==> config.mk <==
export PLATFORM = ihp-sg13g2
export DESIGN_NAME = conv_col_loader
export DESIGN_NICKNAME = d
export VERILOG_FILES = /design/src/rtl/conv_col_loader.sv
export SDC_FILE = /design/constraint.sdc
export NUM_CORES = 1
export LEC_CHECK = 0
export BUFFER_PORTS_ARGS = -buffer_cell sg13g2_buf_4
export CORE_UTILIZATION = 60
export DETAILED_ROUTE_END_ITERATION = 6
export GPL_TIMING_DRIVEN = 0
export PLACE_DENSITY = 0.95
export SYNTH_ARGS = -nofsm -noshare
export SYNTH_HDL_FRONTEND = slang
export SYNTH_SLANG_ARGS = --single-unit
==> constraint.sdc <==
create_clock -name clk -period 10 [get_ports clk]
set_clock_uncertainty 0.05 [all_clocks]
set_input_delay 2 -clock clk [delete_from_list [all_inputs] [get_ports clk]]
set_output_delay 2 -clock clk [all_outputs]
set_load 0.1 [all_outputs]
==> src/rtl/conv_col_loader.sv <==
// conv_col_loader: write-side feeder for the convolution ping-pong bank.
// Takes a column-major pixel stream, gathers each column into an
// IMAGE_SIZE-wide vector, strobes it into the bank one cycle after the
// column's last pixel, then pulses ready once a whole frame has landed.
module conv_col_loader #(
  parameter int IMAGE_SIZE  = 16,
  parameter int DATA_WIDTH  = 8,
  parameter int ADDR_SIZE   = 4,
  parameter int MAX_ADDRESS = 15
) (
  input  logic                  clk,
  input  logic                  rst,
  input  logic                  start_load,
  input  logic                  s_valid,
  input  logic [DATA_WIDTH-1:0] s_data,
  input  logic                  s_last,
  output logic                  s_ready,
  output logic [DATA_WIDTH-1:0] data_out [0:IMAGE_SIZE-1],
  output logic                  wr_en,
  output logic [ADDR_SIZE-1:0]  col_idx,
  output logic                  ready,
  output logic                  busy,
  output logic                  err
);

  localparam int ROW_W = (IMAGE_SIZE > 1) ? $clog2(IMAGE_SIZE) : 1;
  localparam logic [ROW_W-1:0]     ROW_LAST = ROW_W'(IMAGE_SIZE - 1);
  localparam logic [ADDR_SIZE-1:0] COL_LAST = ADDR_SIZE'(MAX_ADDRESS);

  typedef enum logic [1:0] {IDLE, FILL, DONE} state_t;

  state_t                state_q, state_d;
  logic [ROW_W-1:0]      row_cnt_q, row_cnt_d;
  logic [ADDR_SIZE-1:0]  col_cnt_q, col_cnt_d;
  logic [ADDR_SIZE-1:0]  col_idx_q, col_idx_d;
  logic                  wr_en_q, wr_en_d;
  logic                  last_wr_q, last_wr_d;
  logic                  ready_q, ready_d;
  logic                  err_q, err_d;
  logic [DATA_WIDTH-1:0] shadow_q   [0:IMAGE_SIZE-1];
  logic [DATA_WIDTH-1:0] shadow_d   [0:IMAGE_SIZE-1];
  logic [DATA_WIDTH-1:0] data_out_q [0:IMAGE_SIZE-1];
  logic [DATA_WIDTH-1:0] data_out_d [0:IMAGE_SIZE-1];

  logic xfer;
  logic row_end;
  logic frame_end;
  logic early_last;

  assign xfer       = s_valid & s_ready;
  assign row_end    = (row_cnt_q == ROW_LAST);
  assign frame_end  = xfer & row_end & (col_cnt_q == COL_LAST);
  // s_last anywhere other than the frame's final pixel aborts the frame.
  assign early_last = xfer & s_last & ~(row_end & (col_cnt_q == COL_LAST));

  // State register
  always_ff @(posedge clk or posedge rst) begin
    if (rst) state_q <= IDLE;
    else     state_q <= state_d;
  end

  // Next-state logic
  always_comb begin
    state_d = state_q;
    case (state_q)
      IDLE:    if (start_load) state_d = FILL;
      FILL:    if (early_last || frame_end) state_d = DONE;
      DONE:    if (start_load) state_d = FILL;
      default: state_d = IDLE;
    endcase
  end

  // FSM outputs: the stream is only accepted while filling
  always_comb begin
    s_ready = (state_q == FILL);
    busy    = (state_q == FILL);
  end

  // Datapath next values: counters, shadow capture, column assembly, flags
  always_comb begin
    row_cnt_d = row_cnt_q;
    col_cnt_d = col_cnt_q;
    col_idx_d = col_idx_q;
    wr_en_d   = 1'b0;
    last_wr_d = 1'b0;
    ready_d   = last_wr_q;   // ready trails the final column write by one cycle
    err_d     = err_q;
    for (int i = 0; i < IMAGE_SIZE; i++) begin
      shadow_d[i]   = shadow_q[i];
      data_out_d[i] = data_out_q[i];
    end

    if (state_q != FILL) begin
      if (start_load) begin
        row_cnt_d = '0;
        col_cnt_d = '0;
        err_d     = 1'b0;
      end
    end else if (xfer) begin
      if (early_last) begin
        // Partial column is dropped; already-written columns stay in the bank.
        err_d = 1'b1;
      end else begin
        shadow_d[row_cnt_q] = s_data;
        if (row_end) begin
          row_cnt_d = '0;
          col_cnt_d = col_cnt_q + ADDR_SIZE'(1);
          wr_en_d   = 1'b1;
          col_idx_d = col_cnt_q;
          // Rows 0..N-2 come from the shadow; the completing pixel bypasses it.
          for (int i = 0; i < IMAGE_SIZE - 1; i++) data_out_d[i] = shadow_q[i];
          data_out_d[IMAGE_SIZE-1] = s_data;
          if (frame_end) begin
            last_wr_d = 1'b1;
            if (!s_last) err_d = 1'b1;
          end
        end else begin
          row_cnt_d = row_cnt_q + ROW_W'(1);
        end
      end
    end
  end

  // Control and counter registers
  always_ff @(posedge clk or posedge rst) begin
    if (rst) begin
      row_cnt_q <= '0;
      col_cnt_q <= '0;
      col_idx_q <= '0;
      wr_en_q   <= 1'b0;
      last_wr_q <= 1'b0;
      ready_q   <= 1'b0;
      err_q     <= 1'b0;
    end else begin
      row_cnt_q <= row_cnt_d;
      col_cnt_q <= col_cnt_d;
      col_idx_q <= col_idx_d;
      wr_en_q   <= wr_en_d;
      last_wr_q <= last_wr_d;
      ready_q   <= ready_d;
      err_q     <= err_d;
    end
  end

  genvar gi;
  generate
    for (gi = 0; gi < IMAGE_SIZE; gi++) begin : g_lane
      // Per-row shadow and output column registers
      always_ff @(posedge clk or posedge rst) begin
        if (rst) begin
          shadow_q[gi]   <= '0;
          data_out_q[gi] <= '0;
        end else begin
          shadow_q[gi]   <= shadow_d[gi];
          data_out_q[gi] <= data_out_d[gi];
        end
      end
      assign data_out[gi] = data_out_q[gi];
    end
  endgenerate

  assign wr_en   = wr_en_q;
  assign col_idx = col_idx_q;
  assign ready   = ready_q;
  assign err     = err_q;

endmodule

==> ihp-sg13g2_excerpts/config.mk <==
# Some lines of ihp-sg13g2/config.mk
# The design's config.mk overrides what is set with ?=.
export DONT_USE_CELLS += \
sg13g2_lgcp_1 \
sg13g2_sighold \
sg13g2_slgcp_1 \
sg13g2_dfrbp_2
export MIN_ROUTING_LAYER    ?= Metal2
export MAX_ROUTING_LAYER    ?= Metal5
==> ihp-sg13g2_excerpts/tech.lef <==
# Some lines of ihp-sg13g2/lef/sg13g2_tech.lef
LAYER Metal1
  TYPE ROUTING ;
  DIRECTION HORIZONTAL ;
  PITCH 0.42 ;
  WIDTH 0.16 ;
END Metal1
LAYER Metal2
  TYPE ROUTING ;
  DIRECTION VERTICAL ;
  PITCH 0.48 ;
  WIDTH 0.20 ;
END Metal2
LAYER Metal3
  TYPE ROUTING ;
  DIRECTION HORIZONTAL ;
  PITCH 0.42 ;
  WIDTH 0.20 ;
END Metal3
LAYER Metal4
  TYPE ROUTING ;
  DIRECTION VERTICAL ;
  PITCH 0.48 ;
  WIDTH 0.20 ;
END Metal4
LAYER Metal5
  TYPE ROUTING ;
  DIRECTION HORIZONTAL ;
  PITCH 0.42 ;
  WIDTH 0.20 ;
END Metal5
# Some lines of ihp-sg13g2/lef/sg13g2_stdcell.lef
SITE CoreSite
  CLASS CORE ;
  SIZE 0.48 BY 3.78 ;
END CoreSite
==> ihp-sg13g2_excerpts/setRC.tcl <==
# Some lines of ihp-sg13g2/setRC.tcl
# kohm/um and pF/um, for estimates until the routed wires are extracted.
set_layer_rc -layer Metal2 -resistance 2.53519E-03 -capacitance 1.69121E-04
set_layer_rc -layer Metal3 -resistance 1.54329E-03 -capacitance 1.82832E-04
set_layer_rc -layer Metal4 -resistance 6.31424E-04 -capacitance 1.66454E-04
set_layer_rc -layer Metal5 -resistance 6.84051E-04 -capacitance 8.57431E-05
set_wire_rc -signal -resistance 2.07259E-03 -capacitance 1.73072E-04
set_wire_rc -clock -resistance 2.48603E-03 -capacitance 1.44812E-04
==> ihp-sg13g2_excerpts/cells.lib <==
/* Excerpt of the cell library that the flow read, with its values unchanged. Cells: for some kinds
   of gate, the type with the most total area after synthesis of run 1. It also covers part of the
   worst setup path after synthesis of run 1. Delay tables are given for some arcs of that path, cut
   to the rows and columns near its slews and loads. Further tables are examples, with their first
   few index points only. Everything else is left out. */
/* ihp-sg13g2/lib/sg13g2_stdcell_typ_1p20V_25C.lib */
library (sg13g2_stdcell_typ_1p20V_25C) {
  delay_model : table_lookup;
  capacitive_load_unit (1,pf);
  leakage_power_unit : "1pW";
  time_unit : "1ns";
  voltage_unit : "1V";
  nom_temperature : 25;
  nom_voltage : 1.2;
  operating_conditions (sg13g2_stdcell_typ_1p20V_25C) {
    process : 1;
    temperature : 25;
    voltage : 1.2;
  }
  lu_table_template (TIMING_DELAY_7x7ds1) {
    variable_1 : input_net_transition;
    variable_2 : total_output_net_capacitance;
  }
  power_lut_template (passive_POWER_7x1ds1) {
    variable_1 : input_transition_time;
  }
  cell (sg13g2_buf_1) {
    area : 7.2576;
    pin (X) {
      direction : "output";
      function : "A";
      timing () {
        related_pin : "A";
        timing_sense : positive_unate;
        timing_type : combinational;
        cell_rise (TIMING_DELAY_7x7ds1) {
          index_1 ("0.174, 0.3294, 0.6408");
          index_2 ("0.0648, 0.108");
          values ( \
            "0.286279, 0.406452", \
            "0.317797, 0.437829", \
            "0.363637, 0.483223" \
          );
        }
      }
    }
    pin (A) {
      direction : "input";
      capacitance : 0.00226339;
      rise_capacitance : 0.00229273;
      fall_capacitance : 0.00223405;
    }
  }
  cell (sg13g2_buf_8) {
    area : 23.5872;
    cell_leakage_power : 692.69;
    pin (X) {
      direction : "output";
      function : "A";
    }
    pin (A) {
      direction : "input";
      capacitance : 0.00856578;
      rise_capacitance : 0.00870885;
      fall_capacitance : 0.00842272;
    }
  }
  cell (sg13g2_dfrbpq_1) {
    area : 48.9888;
    cell_leakage_power : 510.516;
    pin (Q) {
      direction : "output";
      function : "IQ";
      timing () {
        related_pin : "CLK";
        timing_sense : non_unate;
        timing_type : rising_edge;
        cell_rise (TIMING_DELAY_7x7ds1) {
          index_1 ("0.0186, 0.0966, 0.174");
          index_2 ("0.001, 0.0234");
          values ( \
            "0.156312, 0.221556", \
            "0.193883, 0.259702", \
            "0.219552, 0.28525" \
          );
        }
      }
    }
    pin (CLK) {
      direction : "input";
      capacitance : 0.00276968;
      rise_capacitance : 0.00296935;
      fall_capacitance : 0.00253673;
      internal_power () {
        rise_power (passive_POWER_7x1ds1) {
          index_1 ("0.0186, 0.0966, 0.174");
          values ( \
            "0.0110468, 0.0106605, 0.0106869" \
          );
        }
      }
    }
    pin (D) {
      direction : "input";
      capacitance : 0.00141962;
      rise_capacitance : 0.00140953;
      fall_capacitance : 0.00142972;
    }
    pin (RESET_B) {
      direction : "input";
      capacitance : 0.00508666;
      rise_capacitance : 0.00509659;
      fall_capacitance : 0.00507838;
    }
    ff (IQ,IQN) {
      clear : "RESET_B'";
      clocked_on : "CLK";
      next_state : "D";
    }
  }
  cell (sg13g2_inv_1) {
    area : 5.4432;
    pin (Y) {
      direction : "output";
      function : "!(A)";
      timing () {
        related_pin : "A";
        timing_sense : negative_unate;
        timing_type : combinational;
        cell_rise (TIMING_DELAY_7x7ds1) {
          index_1 ("0.0186, 0.0966, 0.174");
          index_2 ("0.108, 0.18, 0.3");
          values ( \
            "0.318905, 0.518173, 0.849492", \
            "0.363448, 0.563548, 0.894211", \
            "0.405855, 0.604919, 0.93662" \
          );
        }
      }
    }
    pin (A) {
      direction : "input";
      capacitance : 0.00286745;
      rise_capacitance : 0.0029192;
      fall_capacitance : 0.00281571;
    }
  }
  cell (sg13g2_mux2_1) {
    area : 18.144;
    cell_leakage_power : 246.339;
    pin (X) {
      direction : "output";
      function : "(!S*A0)+(S*A1)";
    }
    pin (A0) {
      direction : "input";
      capacitance : 0.00278055;
      rise_capacitance : 0.00282301;
      fall_capacitance : 0.00273808;
    }
    pin (A1) {
      direction : "input";
      capacitance : 0.00288461;
      rise_capacitance : 0.0029269;
      fall_capacitance : 0.00284232;
    }
    pin (S) {
      direction : "input";
      capacitance : 0.00505031;
      rise_capacitance : 0.00509659;
      fall_capacitance : 0.00500403;
    }
  }
  cell (sg13g2_nand2b_1) {
    area : 9.072;
    pin (Y) {
      direction : "output";
      function : "!(!A_N*B)";
      timing () {
        related_pin : "B";
        timing_sense : negative_unate;
        timing_type : combinational;
        cell_fall (TIMING_DELAY_7x7ds1) {
          index_1 ("0.0186, 0.0966, 0.174");
          index_2 ("0.001, 0.0234");
          values ( \
            "0.0378554, 0.132506", \
            "0.0611691, 0.167966", \
            "0.0754259, 0.198831" \
          );
        }
      }
    }
    pin (A_N) {
      direction : "input";
      capacitance : 0.00224218;
      rise_capacitance : 0.0022721;
      fall_capacitance : 0.00221226;
    }
    pin (B) {
      direction : "input";
      capacitance : 0.00302537;
      rise_capacitance : 0.00314371;
      fall_capacitance : 0.00290704;
    }
  }
}
=== Cells and area after synthesis of run 1, for the excerpt's cell types ===
{| class="wikitable"
|+ Instances and area
! cell type !! count !! area of all instances (um2)
|-
| dfrbpq_1 || 266 || 13031.0
|-
| mux2_1 || 255 || 4626.7
|-
| buf_8 || 11 || 259.5
|-
| buf_1 || 34 || 246.8
|-
| nand2b_1 || 5 || 45.4
|-
| inv_1 || 4 || 21.8
|-
| other types (21) || 78 || 876.4
|-
| all cells || 653 || 19107.4
|}

=== Slew, load and delay along the worst setup path after synthesis of run 1 ===
OpenSTA, ideal clock, no wires.

* Kind: register to output
* Launch clock arrival: 0.0000 ns

{| class="wikitable"
|+ Arcs
! cell type !! pins !! edges !! slew at the input (ns) !! fanout !! output load (pF) !! cell delay (ns) !! output arrival (ns)
|-
| dfrbpq_1 || CLK to Q || rise to rise || 0.0000 || 5 || 0.0153 || 0.1890 || 0.1890
|-
| nand2b_1 || B to Y || rise to fall || 0.0721 || 5 || 0.0139 || 0.1133 || 0.3022
|-
| inv_1 || A to Y || fall to rise || 0.0960 || 4 || 0.1081 || 0.3633 || 0.6655
|-
| buf_1 || A to X || rise to rise || 0.4409 || 1 || 0.1000 || 0.4319 || 1.0974
|}

* Arrival time: 1.0974 ns
* Data required time: 7.9500 ns
* Slack: 6.8526 ns

==> results of run 1 <==
==> metrics by stage <==
step	setup slack [ps]	hold slack [ps]	total power [mW]	instance area (um2)
after floorplan	3250	134	1.70	19100
after global placement	1900	139	1.73	21100
after detailed placement	5730	146	1.72	21700
after CTS	6040	151	2.69	23800
after global routing	5930	154	2.74	23800
final	6040	150	2.69	23800
==> cells in the mapped netlist <==
| master | number | share of area, % |
|---|---|---|
| nand2_1 | 9 | 0.34 |
| or4_1 | 1 | 0.076 |
| o21ai_1 | 5 | 0.24 |
| nor4_1 | 6 | 0.34 |
| nor3_1 | 5 | 0.24 |
| buf_2 | 4 | 0.19 |
| inv_8 | 1 | 0.095 |
| buf_16 | 4 | 0.95 |
| or2_1 | 1 | 0.047 |
| a221oi_1 | 1 | 0.076 |
| a21o_1 | 2 | 0.13 |
| nand2b_1 | 5 | 0.24 |
| and2_1 | 4 | 0.19 |
| buf_8 | 11 | 1.4 |
| a21oi_1 | 4 | 0.19 |
| buf_4 | 1 | 0.076 |
| dfrbpq_1 | 266 | 68 |
| nand3b_1 | 3 | 0.20 |
| nand3_1 | 1 | 0.047 |
| inv_1 | 4 | 0.11 |
| buf_1 | 34 | 1.3 |
| or3_1 | 2 | 0.13 |
| nor2b_1 | 4 | 0.19 |
| xnor2_1 | 1 | 0.076 |
| nor2_1 | 17 | 0.65 |
| mux2_1 | 255 | 24 |
| nand4_1 | 2 | 0.11 |
==> state kept, by name (all words and copies together), names as in the netlist <==
register and cells:
col_idx 4, last_wr_q 1, state_q 2, err 1, row_cnt_q 4, data_out 128
ready 1, wr_en 1, col_cnt_q 4, shadow_q 120
==> cell type report <==
cell class | instances | area (um2) | share of cell area, %
buffer | 54 | 738 | 3.11
sequential | 266 | 13000 | 54.9
timing repair buffer | 215 | 2580 | 10.8
inverter | 5 | 39.9 | 0.168
multi-input combinational | 328 | 5300 | 22.3
clock buffer | 50 | 2070 | 8.72
==> worst min path at each step <==
stage	endpoint	depth (start not counted)	start
6_report	ready$_DFF_PP0_	0	last_wr_q$_DFF_PP0_
5_1_grt	ready$_DFF_PP0_	0	last_wr_q$_DFF_PP0_
4_1_cts	ready$_DFF_PP0_	0	last_wr_q$_DFF_PP0_
3_5_place_dp	ready$_DFF_PP0_	0	last_wr_q$_DFF_PP0_
3_3_place_gp	ready$_DFF_PP0_	0	last_wr_q$_DFF_PP0_
2_1_floorplan	ready$_DFF_PP0_	0	last_wr_q$_DFF_PP0_
==> logic make-up (layout without fill, tap and decap cells) <==
family	count (synthesis)	after routing	share of synthesized area [%]
AND/OR/NAND/NOR	60	60	2.80
buffers and inverters	59	324	4.07
multiplexers	255	255	24.2
flip-flops	266	266	68.2
AO/OA/AOI/OAI	12	12	0.636
XOR/XNOR	1	1	0.0760
==> power groups by stage <==
stage | Sequential, mW | Combinational, mW | Clock (mW)
after floorplan | 1.60 | 0.0923 | 0
after global placement | 1.61 | 0.122 | 0
after detailed placement | 1.59 | 0.134 | 0
after CTS | 1.58 | 0.134 | 0.975
after global routing | 1.59 | 0.145 | 1.01
final | 1.58 | 0.134 | 0.972
==> metal layers <==
layer | vias up | share of wire [%] | wire length, um
Metal1 | 3031 | - | -
Metal4 | 0 | 1.4 | 524
Metal3 | 50 | 44 | 15900
Metal2 | 2929 | 55 | 20100
Metal5 | - | 0 | 0
==> impl_metrics.tcl, run 1 <==
set metrics [dict create \
    status "finished clean" \
    startpoint_type "primary input" \
    use_metal3_pct 16.5 \
    layout.cells.most_common_list "dfrbpq_1 (266), mux2_1 (255), buf_4 (141), buf_1 (109), buf_16 (45)" \
    cts.path.max_buffers 3 \
    die-area_mm2 0.0456 \
    first_pass_iters 4 \
    p_clk_share_pct 36.2 \
    fill_cells 1037 \
    finalMaxSlewViolations 0 \
    viasPerCell 6.55 \
    p_int_mw 2.27 \
    yosysSeqAreaShare_pct 68.2 \
    seq_power_share_pct 58.8 \
    drv_fanout 0 \
    clkLatencyLatePin_ps 300 \
    cp_slowest_cell "buf_1" \
    reg2regPathDepth 13 \
    worstHoldPathType "flip-flop to flip-flop" \
    clockRootBuffer "buf_8" \
    gr-max-usage-layer "Metal2" \
    worst_pin_slew_ps 495 \
    synth_warnings 1 \
    fmax_ghz 0.252 \
    globalplace.congestion 0.521 \
    initial_core_util_pct 61.7 \
    antenna_found_initial 0 \
    cts_sinks 266 \
    period_minus_slack_ps 3960 \
    wl_um 36500 \
    grt_max_degree 9 \
    layout.nets 926 \
    r2r_slack_ps 7470 \
    synth.avg_cell_area_um2 29.3 \
    path_max_fanout 8 \
    critical_path.top_delay_family "buffers and inverters" \
    p_per_area_mw_per_mm2 113 \
    finalSetupTns_ps 0 \
    layout-drive-gt1-share_pct 23.0 \
    clkSlewWorstSetupHoldPaths_ps 30 \
    vdd_drop_max_v 0.00186 \
    syn2layout_area_growth_pct 24.3 \
    diodes 0 \
    synth_cell_type_count 27 \
    metal2_usage_pct 27.0 \
    metal4_usage_pct 0.291 \
    core_area_mm2 0.0310 \
    dpl.cell_count 868 \
    cts_tree "built" \
    finalSetupViolations 0 \
    synth-seq-cells 266 \
    worstSetupStartpoint "s_valid" \
    rsz0062_at_grt "false" \
    grt_usage_pct 10.7 \
    leakagePower_nw 686 \
    instances_no_fill 918 \
    die_y_um 213 \
    hold_violations 0 \
    cts_hold_buf 0 \
    critical_path_buf_inv_count 10 \
    cp-end-kind "flip-flop" \
    grt_pass1_vias 6669 \
    ant_nets 0 \
    critPathArrivalTime_ps 4090 \
    drv_cap 0 \
    dp_hpwl_um 26600 \
    grt_pass1_wl_um 54400 \
    maxSlewHeadroom_pct 80.3 \
    grt-ovfl-total 0 \
    die_w_um 213 \
    r2r_end "data_out[42]$_DFFE_PP0P_" \
    final.period_utilization_pct 39.6 \
    drt_iter0_drc 247 \
    wl_per_cell_um 39.8 \
    postCtsSetupBuffers 0 \
    required_ps 10130 \
    vias 6010 \
    cts_resized 0 \
    slowest_delay_ps 390 \
    numCtsBuffers 43 \
    crit_chain "buf_4 > nand2_1 > or2_1 > buf_4 > or3_1 > buf_8 > buf_1 > inv_8 > buf_16 > buf_1 > buf_16 > buf_16 > buf_1 > mux2_1" \
    p_switching_mw 0.418 \
    n_tap_cell 0 \
    rows 46 \
    io_pins 150 \
    timing.rr.start "row_cnt_q[3]$_DFFE_PP0P_" \
    portBuffers 140 \
    p_comb_share_pct 5.0 \
    synth_cells 653 \
    htreeDepth 3 \
    worstSetupPathType "primary input to flip-flop" \
    syn_nets 666 \
    final_common_cell "dfrbpq_1" \
    final_core_util_pct 76.7 \
    p_sw_share_pct 15.6 \
    drc 0 \
    worst-path-stages 14 \
    cp-endpoint "data_out[42]$_DFFE_PP0P_" \
    netlist_area_mm2 0.0191 \
]
Note: power is estimated with default switching activity, not from simulation.
==> inputs of run 2 (changes only) <==
--- a/config.mk
+++ b/config.mk
@@ -6,10 +6,10 @@
 export NUM_CORES = 1
 export LEC_CHECK = 0
 export BUFFER_PORTS_ARGS = -buffer_cell sg13g2_buf_4
-export CORE_UTILIZATION = 60
+export CORE_UTILIZATION = 51
 export DETAILED_ROUTE_END_ITERATION = 6
 export GPL_TIMING_DRIVEN = 0
-export PLACE_DENSITY = 0.95
+export PLACE_DENSITY = 0.88
 export SYNTH_ARGS = -nofsm -noshare
 export SYNTH_HDL_FRONTEND = slang
 export SYNTH_SLANG_ARGS = --single-unit
==> constraint.sdc (replaced) <==
create_clock -name clk -period 3.4 [get_ports clk]
set_clock_uncertainty 0.05 [all_clocks]
set_input_delay 0.68 -clock clk [delete_from_list [all_inputs] [get_ports clk]]
set_output_delay 0.68 -clock clk [all_outputs]
set_load 0.1 [all_outputs]
==> impl_metrics.tcl, run 2 (same netlist as run 1, synthesis figures left out) <==
set metrics [dict create \
    status "finished clean" \
    cts_hold_buf 0 \
    die_y_um 229 \
    final_common_cell "dfrbpq_1" \
    largest_reg_flops 128 \
    layout.cells.most_common_list "dfrbpq_1 (266), mux2_1 (255), buf_4 (141), buf_1 (107), buf_16 (45)" \
    crit_top_cell "buf_1" \
    leakagePower_nw 1020 \
    cts_resized 0 \
    rsz0062_at_grt "false" \
    drc 0 \
    seq_area_mm2 0.0130 \
    wl_per_cell_um 38.4 \
    worstHoldPathType "flip-flop to flip-flop" \
    dpl.cell_count 866 \
    antenna_found_initial 0 \
    portBuffers 140 \
    htreeDepth 3 \
    fill_cells 1564 \
    cts.path.max_buffers 3 \
    globalplace.congestion 0.501 \
    slowest_delay_ps 380 \
    rows 50 \
    multi_input_area_mm2 0.00530 \
    placed_cell_area_mm2 0.0217 \
    grt_pass1_vias 6556 \
    timing.rr.start "row_cnt_q[2]$_DFFE_PP0P_" \
    finalMaxSlewViolations 0 \
    viasPerCell 6.41 \
    cts_tree "built" \
    path_max_fanout 8 \
    finalSetupTns_ps 0 \
    final.period_utilization_pct 78.0 \
    worst_pin_slew_ps 483 \
    worstSetupStartpoint "s_valid" \
    postCtsSetupBuffers 0 \
    fmax_ghz 0.377 \
    startpoint_type "primary input" \
    dp_slack_ps 401 \
    vias 5868 \
    syn2layout_area_growth_pct 24.3 \
    instances_no_fill 916 \
    r2r_slack_ps 840 \
    finalSetupViolations 0 \
    layout-drive-gt1-share_pct 23.1 \
    initial_core_util_pct 52.4 \
    fin_ws_ps 746 \
    cts_sinks 266 \
    die-area_mm2 0.0522 \
    io_pins 150 \
    layout.nets 924 \
    n_tap_cell 0 \
    grt_usage_pct 8.91 \
    grt-ovfl-total 0 \
    drv_cap 0 \
    clockRootBuffer "buf_8" \
    grt_max_degree 9 \
    core_area_mm2 0.0365 \
    dp_hpwl_um 26200 \
    clkLatencyLatePin_ps 300 \
    cp_slowest_cell "buf_1" \
    drv_fanout 0 \
    worstSetupPathType "primary input to flip-flop" \
    period_minus_slack_ps 2650 \
    clkSlewWorstSetupHoldPaths_ps 20 \
    diodes 0 \
    cp-end-kind "flip-flop" \
    wl_um 35200 \
    ant_nets 0 \
    hold_violations 0 \
    p_per_area_mw_per_mm2 333 \
    required_ps 3530 \
    timing.hold.ws_ps 153 \
    die_w_um 229 \
    design_area_mm2 0.0237 \
    hp-start "last_wr_q$_DFF_PP0_" \
    drt_iter0_drc 224 \
    critPathArrivalTime_ps 2780 \
    first_pass_iters 6 \
    numCtsBuffers 43 \
    grt_pass1_wl_um 52100 \
    maxSlewHeadroom_pct 80.7 \
    crit_chain "buf_4 > nand2_1 > or2_1 > buf_4 > or3_1 > buf_8 > buf_1 > inv_8 > buf_16 > buf_1 > buf_8 > buf_1 > mux2_1" \
    vdd_drop_max_v 0.00375 \
]
run 2: per-stage QoR:
stage          total power, mW  utilization, %
2_1_floorplan             4.96               -
3_3_place_gp              5.06            58.0
3_5_place_dp              5.07            59.4
4_1_cts                   7.92            65.1
5_1_grt                   8.07            65.1
6_report                  7.90            65.1
run 2: worst max-delay path: cells and delay by family:
family | cells | cell delay, ps
buffers and inverters | 9 | 1480
and+or+nand+nor | 3 | 380
muxes | 1 | 240
run 2: final cells by class:
type | instances | share of cell area [%]
buffer | 54 | 3.11
clock buffer | 50 | 8.73
inverter | 5 | 0.176
multi-input combinational | 328 | 22.3
sequential | 266 | 54.9
timing repair buffer | 213 | 10.8
run 2: report_power, final:
part           total [mW]  switching, mW  internal [mW]
logic               0.387          0.215          0.172
clock network        2.87          0.926           1.94
registers            4.64         0.0862           4.56
run 2: final timing paths:
path | endpoint | cells past startpoint
worst min register to register | ready$_DFF_PP0_ | 0
max in group asynchronous | data_out[111]$_DFFE_PP0P_ | 7
worst max-delay path | data_out[12]$_DFFE_PP0P_ | 13
min in group asynchronous | shadow_q[63]$_DFFE_PP0P_ | 3
worst max register to register | data_out[12]$_DFFE_PP0P_ | 12
worst min-delay path | ready$_DFF_PP0_ | 0
run 2: routing by layer:
metal	wire, um	GRT usage (%)	vias up
Metal1	-	-	3030
Metal2	18500	21.7	2789
Metal3	16400	14.6	49
Metal4	321	0	0
Metal5	0	0	-
